`src/rtl/rv32i_pkg.sv`:
```
// rv32i_pkg: shared RV32I widths and types for register file, decode and write-back.
package rv32i_pkg;
    localparam int XLEN     = 32;
    localparam int REG_AW   = 5;
    localparam int NUM_REGS = 1 << REG_AW;
    typedef logic [REG_AW-1:0] reg_addr_t;
    typedef logic [XLEN-1:0]   xlen_t;
endpackage

```
`src/rtl/rf_wb_arbiter_if.sv`:
```
// rf_wb_arbiter_if: write-back request bus between producers and the arbiter.
interface rf_wb_arbiter_if #(
    parameter int NUM_REQ = 3,
    parameter int XLEN    = rv32i_pkg::XLEN,
    parameter int REG_AW  = rv32i_pkg::REG_AW
);
    logic [NUM_REQ-1:0]        req_valid;
    logic [NUM_REQ*REG_AW-1:0] req_addr;
    logic [NUM_REQ*XLEN-1:0]   req_data;
    logic [NUM_REQ-1:0]        req_ready;
    modport master (output req_valid, req_addr, req_data, input req_ready);
    modport slave  (input req_valid, req_addr, req_data, output req_ready);
endinterface

```
`src/rtl/rr_arbiter.sv`:
```
// rr_arbiter: combinational round-robin pick starting at ptr; one-hot grant plus index.
module rr_arbiter #(
    parameter int N = 3,
    parameter int W = $clog2(N)
) (
    input  logic [N-1:0] req,
    input  logic [W-1:0] ptr,
    output logic [N-1:0] gnt,
    output logic [W-1:0] idx
);
    // Scanning from the far end lets the nearest requester after ptr overwrite the rest.
    always_comb begin
        gnt = '0;
        idx = '0;
        for (int k = N - 1; k >= 0; k--) begin
            if (req[(int'(ptr) + k) % N]) begin
                gnt = N'(1) << ((int'(ptr) + k) % N);
                idx = W'((int'(ptr) + k) % N);
            end
        end
    end
endmodule

```
`src/rtl/rf_wb_arbiter.sv`:
```
// rf_wb_arbiter: round-robin share of the register-file write port with a
// pending-write scoreboard for decode's RAW hazard checks.
module rf_wb_arbiter #(
    parameter int NUM_REQ = 3,
    parameter int XLEN    = rv32i_pkg::XLEN,
    parameter int REG_AW  = rv32i_pkg::REG_AW,
    parameter int GW      = $clog2(NUM_REQ)
) (
    input  logic              clock,
    input  logic              reset_n,
    rf_wb_arbiter_if.slave    bus,
    input  logic              rsv_valid,
    input  logic [REG_AW-1:0] rsv_addr,
    input  logic [REG_AW-1:0] rs1_addr,
    input  logic [REG_AW-1:0] rs2_addr,
    output logic              rs1_busy,
    output logic              rs2_busy,
    output logic              rf_we,
    output logic [REG_AW-1:0] rf_waddr,
    output logic [XLEN-1:0]   rf_wdata,
    output logic [GW-1:0]     grant_id
);
    localparam int NR = 1 << REG_AW;
    logic [GW-1:0]     rr_ptr, idx;
    logic [NUM_REQ-1:0] gnt;
    logic [NR-1:0]     busy, clr, set;
    logic [REG_AW-1:0] win_addr;
    logic [XLEN-1:0]   win_data;
    logic              xfer;
    rr_arbiter #(.N(NUM_REQ), .W(GW)) u_rr (
        .req (bus.req_valid),
        .ptr (rr_ptr),
        .gnt (gnt),
        .idx (idx)
    );
    assign bus.req_ready = reset_n ? gnt : '0;
    assign xfer     = |bus.req_ready;
    assign win_addr = bus.req_addr[int'(idx)*REG_AW +: REG_AW];
    assign win_data = bus.req_data[int'(idx)*XLEN +: XLEN];
    assign clr      = xfer ? NR'(1) << win_addr : '0;
    assign set      = rsv_valid ? NR'(1) << rsv_addr : '0;
    // The output-stage term covers the cycle before the write lands in the register file.
    assign rs1_busy = busy[rs1_addr] | (rf_we && rf_waddr == rs1_addr && rs1_addr != '0);
    assign rs2_busy = busy[rs2_addr] | (rf_we && rf_waddr == rs2_addr && rs2_addr != '0);
    always_ff @(posedge clock or negedge reset_n) begin
        if (!reset_n) begin
            rf_we    <= 1'b0;
            rf_waddr <= '0;
            rf_wdata <= '0;
            grant_id <= '0;
            rr_ptr   <= '0;
            busy     <= '0;
        end else begin
            rf_we <= xfer && win_addr != '0;
            if (xfer) rr_ptr <= idx == GW'(NUM_REQ - 1) ? '0 : idx + 1'b1;
            if (xfer && win_addr != '0) begin
                rf_waddr <= win_addr;
                rf_wdata <= win_data;
                grant_id <= idx;
            end
            // Reserve is applied after clear so a same-cycle reserve keeps the register busy.
            busy <= ((busy & ~clr) | set) & ~NR'(1);
        end
    end
endmodule

```
`src/flat_wrapper.sv`:
```
// flat-port wrapper written by rule: the top's interface ports become plain ports
module rf_wb_arbiter_flat 
#(
    parameter int NUM_REQ = 3,
    parameter int XLEN    = rv32i_pkg::XLEN,
    parameter int REG_AW  = rv32i_pkg::REG_AW,
    parameter int GW      = $clog2(NUM_REQ)
)
  (clock, reset_n, rsv_valid, rsv_addr, rs1_addr, rs2_addr, rs1_busy, rs2_busy, rf_we, rf_waddr, rf_wdata, grant_id, bus_req_valid, bus_req_addr, bus_req_data, bus_req_ready);
  rf_wb_arbiter_if #(.NUM_REQ(NUM_REQ), .XLEN(XLEN), .REG_AW(REG_AW)) bus_i ();
  input  logic clock;
  input  logic reset_n;
  input  logic rsv_valid;
  input  logic [REG_AW-1:0] rsv_addr;
  input  logic [REG_AW-1:0] rs1_addr;
  input  logic [REG_AW-1:0] rs2_addr;
  output logic rs1_busy;
  output logic rs2_busy;
  output logic rf_we;
  output logic [REG_AW-1:0] rf_waddr;
  output logic [XLEN-1:0] rf_wdata;
  output logic [GW-1:0] grant_id;
  input wire logic [$bits(bus_i.req_valid)-1:0] bus_req_valid;
  input wire logic [$bits(bus_i.req_addr)-1:0] bus_req_addr;
  input wire logic [$bits(bus_i.req_data)-1:0] bus_req_data;
  output wire logic [$bits(bus_i.req_ready)-1:0] bus_req_ready;
  assign bus_i.req_valid = bus_req_valid;
  assign bus_i.req_addr = bus_req_addr;
  assign bus_i.req_data = bus_req_data;
  assign bus_req_ready = bus_i.req_ready;
  rf_wb_arbiter #(.NUM_REQ(NUM_REQ), .XLEN(XLEN), .REG_AW(REG_AW), .GW(GW)) u_core (.clock(clock), .reset_n(reset_n), .bus(bus_i), .rsv_valid(rsv_valid), .rsv_addr(rsv_addr), .rs1_addr(rs1_addr), .rs2_addr(rs2_addr), .rs1_busy(rs1_busy), .rs2_busy(rs2_busy), .rf_we(rf_we), .rf_waddr(rf_waddr), .rf_wdata(rf_wdata), .grant_id(grant_id));
endmodule
```
`config.mk`:
```
export PLATFORM = ihp-sg13g2
export DESIGN_NAME = rf_wb_arbiter_flat
export DESIGN_NICKNAME = d
export VERILOG_FILES = /design/src/rtl/rv32i_pkg.sv /design/src/rtl/rf_wb_arbiter_if.sv /design/src/rtl/rr_arbiter.sv /design/src/rtl/rf_wb_arbiter.sv /design/src/flat_wrapper.sv
export SDC_FILE = /design/constraint.sdc
export NUM_CORES = 1
export LEC_CHECK = 0
export ABC_CLOCK_PERIOD_IN_PS = 2400
export BUFFER_PORTS_ARGS = -buffer_cell sg13g2_buf_2
export CAP_MARGIN = 10
export CORE_ASPECT_RATIO = 1.2
export CORE_MARGIN = 20
export CORE_UTILIZATION = 49
export CTS_CLUSTER_SIZE = 8
export DETAILED_ROUTE_END_ITERATION = 7
export MAX_ROUTING_LAYER = Metal4
export PLACE_DENSITY = 0.78
export SYNTH_ARGS = -nofsm -noshare
export SYNTH_HDL_FRONTEND = slang
export SYNTH_HIERARCHICAL = 1
export SYNTH_SLANG_ARGS = --single-unit
export TNS_END_PERCENT = 20
```
`constraint.sdc`:
```
create_clock -name clock -period 2.4 [get_ports clock]
set_input_delay 0.48 -clock clock [delete_from_list [all_inputs] [get_ports clock]]
set_output_delay 0.48 -clock clock [all_outputs]
set_load 0.01 [all_outputs]
```
## Word level (Yosys, flattened, before mapping)

Index checks and enable logic that the tools add are counted.

| word-level totals | value |
|---|---|
| output and inout port bits | 45 |
| bits of input ports | 132 |
| bits in registers | 73 |
| logic and storage cells | 65 |

| cells by class | value |
|---|---|
| order comparisons | 5 |
| equality and inequality tests | 3 |
| multiplexer cells | 23 |
| reductions and logical operators | 9 |
| multiply operators | 1 |
| div/mod/pow operators | 3 |
| bitwise operators | 5 |
| add/subtract/negate cells | 3 |
| shifts and indexed selects | 7 |

Operator list:

| operator | number |
|---|---|
| < comparator 32 x 4 -> 1 bit (second input constant) | 3 |
| indexed part select 96 x 8 -> 32 bit | 1 |
| left shift 1 x 32 -> 3 bit (first input constant) | 3 |
| modulo 32 x 3 -> 32 bit (second input constant) | 2 |
| two-way mux 32 bit | 2 |
| left shift 1 x 5 -> 32 bit (first input constant) | 2 |
| AND 32 bit | 1 |
| modulo 3 x 3 -> 32 bit (second input constant) | 1 |
| inverter 32 bit | 1 |
| OR 32 bit | 1 |
| indexed part select 15 x 32 -> 5 bit | 1 |
| nonzero test 5 bit | 3 |
| < comparator 5 x 6 -> 1 bit (second input constant) | 2 |
| two-way mux 3 bit | 4 |
| binary-select mux 1 bit (select 5 bit) | 2 |
| == test 5 bit | 2 |
| two-way mux 1 bit | 8 |
| two-way mux 2 bit | 4 |
| binary-select mux 1 bit (select 2 bit) | 3 |
| logical AND 1 bit | 5 |
| multiplier 2 x 3 -> 5 bit (second input constant) | 1 |
| adder 2 x 1 -> 3 bit (second input constant) | 1 |
| adder 2 x 2 -> 3 bit (second input constant) | 1 |
| OR reduction 3 bit | 1 |
| 3 further kinds | 4 |

## Longest topological paths before layout

Gate-level depths: netlist of run 1.

| depth | value |
|---|---|
| depth in word-level cells | 15 |
| gate-level depth with buffers | 13 |
| depth with buffers taken out | 8 |

## Modules after synthesis

The synthesis of run 1 kept the hierarchy.

By module, submodules not included:

| module | area each (um^2) | sequential area each (um^2) | instances | cells an instance |
|---|---|---|---|---|
| rf_wb_arbiter | 8331.5 | 3576.2 | 1 | 498 |
| rr_arbiter | 128.8 | 0.0 | 1 | 15 |

## Worst setup path before layout of run 1

Ideal clock, no wire load.

| timing path | value |
|---|---|
| path kind | input to register |
| start point | input port bus_req_valid[0] |
| end point | register u_core.rf_wdata[10] |
| buffers on the path | 5 |
| stages on the path | 13 |
| slack | 0.469 ns |
| arrival time | 1.813 ns |
| cell sequence | inv_1 o21ai_1 a21oi_1 buf_1 buf_16 mux2_1 a22oi_1 buf_4 and3_2 a21oi_2 buf_8 buf_16 mux2_1 |

RTL lines:

| what | RTL line | text |
|---|---|---|
| from (decl) | flat_wrapper.sv:23 | `input wire logic [$bits(bus_i.req_valid)-1:0] bus_req_valid;` |
| binary-select mux 1 bit (select 2 bit) | rr_arbiter.sv:16 | `if (req[(int'(ptr) + k) % N]) begin` |
| two-way mux 1 bit (not written as such) (2 in a row) | rr_arbiter.sv:16 |  |
| two-way mux 3 bit (2 in a row) | rr_arbiter.sv:16 |  |
| two-way mux 3 bit * | rr_arbiter.sv:16 |  |
| named net u_core.gnt[2] | rf_wb_arbiter.sv:25 | `logic [NUM_REQ-1:0] gnt;` |
| two-way mux 3 bit * | rf_wb_arbiter.sv:36 | `assign bus.req_ready = reset_n ? gnt : '0;` |
| OR reduction 3 bit * | rf_wb_arbiter.sv:37 | `assign xfer = \|bus.req_ready;` |
| logical AND 1 bit * | rf_wb_arbiter.sv:56 | `if (xfer && win_addr != '0) begin` |
| to (signal assigned) | rf_wb_arbiter.sv:58 | `rf_wdata <= win_data;` |
| to (decl) | rf_wb_arbiter.sv:20 | `output logic [XLEN-1:0] rf_wdata,` |

The timed path passes the listed nets; every way through them passes the cells marked *. The select of a mux whose other input is x is not followed.
A chain may end at the register's enable or synchronous reset.

## Worst setup path in the final report of run 1

| timing path | value |
|---|---|
| start point | register u_core.rr_ptr[0] |
| end point | register u_core.rf_wdata[26] |

RTL lines:

| what | RTL line | text |
|---|---|---|
| from (decl) | rf_wb_arbiter.sv:24 | `logic [GW-1:0] rr_ptr, idx;` |
| from (signal assigned) | rf_wb_arbiter.sv:55 | `if (xfer) rr_ptr <= idx == GW'(NUM_REQ - 1) ? '0 : idx + 1'b1;` |
| adder 2 x 2 -> 3 bit | rr_arbiter.sv:16, rr_arbiter.sv:17 |  |
| modulo 32 x 3 -> 32 bit | rr_arbiter.sv:16, rr_arbiter.sv:17 |  |
| binary-select mux 1 bit (select 2 bit) | rr_arbiter.sv:16 |  |
| two-way mux 1 bit (not written as such) (2 in a row) | rr_arbiter.sv:16 |  |
| two-way mux 3 bit (2 in a row) | rr_arbiter.sv:16 |  |
| two-way mux 3 bit * | rr_arbiter.sv:16 |  |
| named net u_core.gnt[2] | rf_wb_arbiter.sv:25 |  |
| two-way mux 3 bit * | rf_wb_arbiter.sv:36 |  |
| OR reduction 3 bit * | rf_wb_arbiter.sv:37 |  |
| logical AND 1 bit * | rf_wb_arbiter.sv:56 |  |

Marked as above.

==> impl_metrics.csv, run 1 <==
group,metric,value,unit
status,status,"finished with violations",
status,violations,"fanout limit",
timing,drv_fanout,1,
placed_design,globalplace.congestion,0.803,
floorplan,core_area,16700,um^2
timing,skew,0.00390,ns
critical_path,r2r_cells,11,
cts,cts_tree,"done",
final_layout,area_growth,26.5,%
global_route,grt_pass1_vias,4562,
critical_path,slowest_delay,0.22,ns
power,power.share.combinational,0.285,
logic_synthesis,synthCells,513,
final_layout,drive_gt1_frac,0.275,
critical_path,crit_arrival,2.20,ns
floorplan,die_w,160,um
floorplan,tap_cells,0,
power,vdd_drop_max,0.00999,V
detailed_routing,drc,0,
detailed_routing,vias,4470,
critical_path,end_kind,"register",
critical_path,rr_endpoint,"u_core/rf_wdata[26]",
power,total_leakage_power,453,nW
detailed_routing,wire_per_inst,28.7,um
min_path,hp-start,"u_core/busy[7]",
placed_design,hpwl,17.4,mm
cts,cts_inserted_buffers,17,
timing,finalSetupViolations,0,
final_layout,post-route-util,0.640,
global_route,grt_first_pass_wirelength,31.4,mm
flow_run,maxCapViolCount,0,
global_route,grt_usage,0.130,
logic_synthesis,ys_top_cells_by_count,"114 x o21ai_1, 73 x dfrbpq_1, 48 x mux2_1",
detailed_routing,dr.pass1.iters,4,
floorplan,pin_count,177,
logic_synthesis,syn_area,8460,um^2
critical_path,critPathMaxFanout,8,
cts,cts_max_path_buffers,2,
floorplan,num_rows,37,
floorplan,start_util,0.506,
final_layout,num-fill-cells,854,
logic_synthesis,synth_top_cell_by_area,"dfrbpq_1",
timing,worst_slew_pin_slew,0.349,ns
final_layout,fin_nets,848,
global_route,grt_max_degree,17,
detailed_routing,wirelength,20.7,mm
logic_synthesis,synth.area.top_cells,"dfrbpq_1 42%, o21ai_1 12%, mux2_1 10%",
timing,drv_slew,0,
critical_path,critPathKind,"register to register",
power,p_int,4.29,mW
timing,period_needed,2.03,ns
critical_path,cp_data_required_time,2.57,ns
logic_synthesis,synth_nets,645,
placed_design,io_buffers,176,
critical_path,rr_startpoint,"u_core/rr_ptr[0]",
detailed_routing,viasPerCell,6.20,
cts,cts_resized,0,
floorplan,die_area,29400,um^2
cts,root_buffer,"buf_8",
cts,clock_sinks,73,
timing,finalCritPeriodShare,0.845,
global_route,antenna_found_initial,0,
logic_synthesis,synth_cell_types,32,
critical_path,cp_top_family,"buffers and inverters",
power,p_per_area,541,nW/um^2
critical_path,regToRegSetupSlack,0.37,ns
logic_synthesis,synth.most_common_cell,"o21ai_1",
power,clockPowerShare,0.242,
critical_path,path_cells,"nor2b_2 -> o21ai_1 -> a21oi_1 -> buf_1 -> mux2_1 -> a22oi_1 -> and3_2 -> a21oi_2 -> buf_2 -> buf_1 -> mux2_1",
timing,setup_tns,0,ns
timing,fmax,0.493,GHz
cts,cts_hold_buffers,0,
power,p_sw_frac,0.259,
logic_synthesis,synth-seq-cells,73,
cts,cts_setup_buffers,0,
timing,finalHoldViolCount,0,
power,p_switching,1.50,mW
final_layout,antenna_cells,0,
min_path,min_path_cells,2,
cts,clk_pin_slew,0.03,ns
min_path,hold_path.class,"register to register",
critical_path,crit_slowest_cell,"dfrbpq_1",
logic_synthesis,yosysWarnings,5,
logic_synthesis,avgSynthCellArea,16.5,um^2
floorplan,die_h,184,um
cts,clk_latency,0.29,ns
logic_synthesis,synth_ff_type,"dfrbpq_1",
power,pwr-share-seq,0.473,
detailed_routing,drt_iter0_drc,299,
critical_path,worstSetupStartpointType,"register",
logic_synthesis,ys_seq_area_frac,0.423,
logic_synthesis,synth_top_area_frac,0.423,
placed_design,pre_cts_ws,0.0958,ns
timing,maxSlewHeadroom,0.861,
timing,rsz0062_at_grt,"false",
global_route,grt_overflow_total,0,
timing,setup_ws,0.372,ns
detailed_routing,ant_nets,0,
cts,htreeDepth,4,
critical_path,cp_num_buf_inv,3,
min_path,min_to,"u_core/busy[7]",
-- power groups by stage --
stage                     clock network [mW]  logic (mW)  registers (mW)
final                                   1.40        1.65            2.74
after global routing                    1.46        1.81            2.80
after CTS                               1.41        1.65            2.75
after detailed placement                   0        1.64            2.76
after global placement                     0        1.59            2.73
after floorplan                            0        1.10            2.72
-- layout make-up --
cell class | instances | area (um^2) | share of cell area
clock buffer | 17 | 749 | 0.0700
sequential | 73 | 3580 | 0.334
timing repair buffer | 231 | 2000 | 0.187
inverter | 11 | 59.9 | 0.00560
clock inverter | 7 | 38.1 | 0.00356
multi-input combinational | 382 | 4280 | 0.400
-- placed cells by master (no fill, tap or decap), drive strengths merged, types with 3 or more instances in the layout --
cell type and n:
a21o 3, a21oi 40, a221oi 8, a22oi 5
and2 5, buf 248, dfrbpq 73, inv 18
mux2 48, mux4 10, nand2 42, nand2b 16
nand3 4, nand4 7, nor2 6, nor2b 48
nor3 5, nor4 4, o21ai 114, or4 4
xor2 6
-- how the worst max path moves through the flow --
stage | depth (start not counted) | endpoint | from | slack, ns
2_1_floorplan | 13 | u_core/rf_wdata[10] | bus_req_valid[0] | 0.47
3_3_place_gp | 11 | u_core/rf_wdata[29] | bus_req_valid[2] | 0.18
3_5_place_dp | 11 | u_core/rf_wdata[17] | bus_req_valid[2] | 0.1
4_1_cts | 11 | u_core/rf_wdata[29] | u_core/rr_ptr[0] | 0.36
5_1_grt | 13 | u_core/rf_wdata[26] | u_core/rr_ptr[0] | 0.17
6_report | 11 | u_core/rf_wdata[26] | u_core/rr_ptr[0] | 0.37
-- state kept, by name, summed over array words and instances, names as in the netlist --
signal and flops:
u_core/rf_waddr 5, u_core/rf_we 1, u_core/grant_id 2, u_core/rr_ptr 2, u_core/busy 31, u_core/rf_wdata 32
-- through the flow --
| step | hold slack, ns | cells | cell area (um^2) | power [mW] |
|---|---|---|---|---|
| after CTS | 0.313 | 721 | 10700 | 5.82 |
| final | 0.311 | 721 | 10700 | 5.79 |
| after global placement | 0.295 | 697 | 9910 | 4.33 |
| after floorplan | 0.278 | 513 | 8460 | 3.82 |
| after global routing | 0.326 | 721 | 10700 | 6.08 |
| after detailed placement | 0.301 | 697 | 9910 | 4.40 |
-- logic make-up (layout without fill, tap and decap cells) --
group | Yosys count | in the layout | share of synthesized area
buffers and inverters | 58 | 266 | 0.0714
XOR/XNOR | 8 | 8 | 0.0137
flip-flops | 73 | 73 | 0.423
AND/OR/NAND/NOR | 146 | 146 | 0.154
multiplexers | 58 | 58 | 0.148
AO/OA/AOI/OAI | 170 | 170 | 0.190
-- worst min-delay path, delay by kind of cell (launching register included) --
family,cells,cell delay [ns]
flip-flops,1,0.19
AO/OA/AOI/OAI,2,0.09
-- metal layers --
layer	vias up	routed length, um	track usage
Metal5	-	0	-
Metal1	2303	-	-
Metal4	0	1040	0.00342
Metal2	2017	10500	0.234
Metal3	150	9160	0.148
No activity file was read; power rests on OpenSTA's default activity.
==> run 2: changes to the inputs <==
--- a/config.mk
+++ b/config.mk
@@ -5,7 +5,7 @@
 export SDC_FILE = /design/constraint.sdc
 export NUM_CORES = 1
 export LEC_CHECK = 0
-export ABC_CLOCK_PERIOD_IN_PS = 2400
+export ABC_CLOCK_PERIOD_IN_PS = 2000
 export BUFFER_PORTS_ARGS = -buffer_cell sg13g2_buf_2
 export CAP_MARGIN = 10
 export CORE_ASPECT_RATIO = 1.2
==> constraint.sdc (replaced) <==
create_clock -name clock -period 2 [get_ports clock]
set_input_delay 0.4 -clock clock [delete_from_list [all_inputs] [get_ports clock]]
set_output_delay 0.4 -clock clock [all_outputs]
set_load 0.01 [all_outputs]
==> run 2 against run 1 <==
  * The run still ends with fanout limit unresolved
  * Die area is the same
  * Setup slack got worse by 0.23 ns
  * Core utilization rose by 0.39 points
  * Clock power grew 20%
  * Power up 20%
  * Clock skew increased by 0.00055 ns
  * Sequential cell count unchanged
  * First-iteration DRC count is 0.33% higher
  * Critical path depth is the same
  * Wire length increased by 0.56%
  * Largest power group unchanged
  * Via count up 1.0%
  * Cell area is 0.61% higher
  * Critical path type unchanged
==> impl_metrics.csv, run 2 (same netlist as run 1, synthesis figures left out) <==
group,metric,value,unit
status,status,"finished with violations",
status,violations,"fanout limit",
global_route,grt_max_degree,17,
power,vdd_drop_max,0.0143,V
final_layout,drive_gt1_frac,0.283,
critical_path,cp_data_required_time,2.17,ns
cts,clk_latency,0.29,ns
power,p_sw_frac,0.260,
timing,finalHoldViolCount,0,
global_route,antenna_found_initial,0,
critical_path,crit_arrival,2.03,ns
final_layout,antenna_cells,0,
floorplan,die_w,160,um
cts,cts_hold_buffers,0,
placed_design,io_buffers,176,
placed_design,pre_cts_ws,-0.106,ns
cts,root_buffer,"buf_8",
cts,cts_max_path_buffers,2,
power,pwr-share-seq,0.472,
critical_path,worstSetupStartpointType,"register",
power,power.share.combinational,0.288,
floorplan,core_area,16700,um^2
power,p_per_area,648,nW/um^2
timing,finalCritPeriodShare,0.931,
timing,drv_slew,0,
cts,cts_inserted_buffers,17,
final_layout,area_growth,27.3,%
timing,setup_ws,0.138,ns
placed_design,placed_cells,703,
timing,holdWs,0.306,ns
power,clockPowerShare,0.240,
floorplan,die_h,184,um
timing,period_needed,1.86,ns
detailed_routing,drt_iter0_drc,300,
detailed_routing,drc,0,
final_layout,regMostFlops,"u_core/rf_wdata",
final_layout,final_area,10800,um^2
placed_design,globalplace.congestion,0.806,
detailed_routing,wl_metal2,10.7,mm
power,total_power,6.98,mW
floorplan,pin_count,177,
min_path,hold_path.class,"register to register",
detailed_routing,metal4_length,636,um
cts,clk_pin_slew,0.03,ns
detailed_routing,viasPerCell,6.21,
global_route,grt_usage,0.130,
cts,clock_sinks,73,
global_route,grt_overflow_total,0,
flow_run,maxCapViolCount,0,
detailed_routing,dr.pass1.iters,4,
timing,worst_slew_pin_slew,0.303,ns
floorplan,die_area,29400,um^2
timing,rsz0062_at_grt,"false",
final_layout,final_common_cell,"buf_2",
detailed_routing,metal3_length,9.53,mm
timing,drv_fanout,1,
timing,skew,0.00445,ns
critical_path,critPathMaxFanout,8,
critical_path,critPathKind,"register to register",
detailed_routing,wirelength,20.8,mm
power,p_switching,1.81,mW
placed_design,postPlaceCellArea,9970,um^2
final_layout,num-fill-cells,822,
timing,setup_tns,0,ns
timing,fmax,0.537,GHz
critical_path,end_kind,"register",
floorplan,num_rows,37,
final_layout,fin_cells,727,
final_layout,fin_nets,854,
global_route,grt_first_pass_wirelength,31.4,mm
floorplan,start_util,0.506,
detailed_routing,ant_nets,0,
power,p_int,5.17,mW
final_layout,most-common-layout-cells,"183 x buf_2, 114 x o21ai_1, 73 x dfrbpq_1",
cts,cts_setup_buffers,0,
global_route,grt_pass1_vias,4611,
detailed_routing,vias,4515,
timing,maxSlewHeadroom,0.879,
power,total_leakage_power,455,nW
final_layout,post-route-util,0.644,
cts,htreeDepth,4,
final_layout,largest_register_ffs,32,
detailed_routing,wire_per_inst,28.6,um
floorplan,tap_cells,0,
placed_design,hpwl,17.3,mm
cts,cts_tree,"done",
timing,finalSetupViolations,0,
cts,cts_resized,0,
final_layout,largestRegisters,"u_core/rf_wdata (32), u_core/busy (31), u_core/rf_waddr (5)",
## run 2: layout make-up
type                       instances  area [um^2]  area share
clock buffer                      17          749      0.0696
multi-input combinational        382         4280       0.398
inverter                          11         59.9     0.00556
clock inverter                     7         38.1     0.00354
timing repair buffer             237         2060       0.191
sequential                        73         3580       0.332
## run 2: metal layers
layer / vias to the layer above / share of wire / GRT usage
Metal5: - / 0 / -
Metal1: 2312 / - / -
Metal2: 2068 / 0.51 / 0.231
Metal4: 0 / 0.031 / 0.000621
Metal3: 135 / 0.46 / 0.153
## run 2: power by group through the flow
stage / Combinational (mW) / Clock [mW] / Sequential (mW)
floorplan: 1.32 / 0 / 3.26
global placement: 1.93 / 0 / 3.28
detailed placement: 1.99 / 0 / 3.31
CTS: 2.00 / 1.69 / 3.31
global route: 2.19 / 1.75 / 3.37
finish: 2.01 / 1.68 / 3.29
## run 2: worst max-delay path: stages, from the launching register on
cell and delay (ns):
dfrbpq_1 0.21, nor2b_2 0.13, o21ai_1 0.07, a21oi_1 0.15, buf_2 0.16, mux2_1 0.17, a22oi_1 0.13, and3_2 0.19
a21oi_2 0.10, buf_2 0.12, buf_2 0.14, mux2_1 0.16
## run 2: path summary, 6_finish.rpt
check / start / endpoint / slack (ns) / cells after the start
setup / recovery: u_core/rr_ptr[0] / u_core/rf_wdata[2] / 0.14 / 11
hold / removal: u_core/busy[1] / u_core/busy[1] / 0.31 / 2
setup reg to reg: u_core/rr_ptr[0] / u_core/rf_wdata[2] / 0.14 / 11
hold reg to reg: u_core/busy[1] / u_core/busy[1] / 0.31 / 2
max in group asynchronous: reset_n / u_core/busy[19] / 0.79 / 5
min in group asynchronous: reset_n / u_core/busy[7] / 0.54 / 2
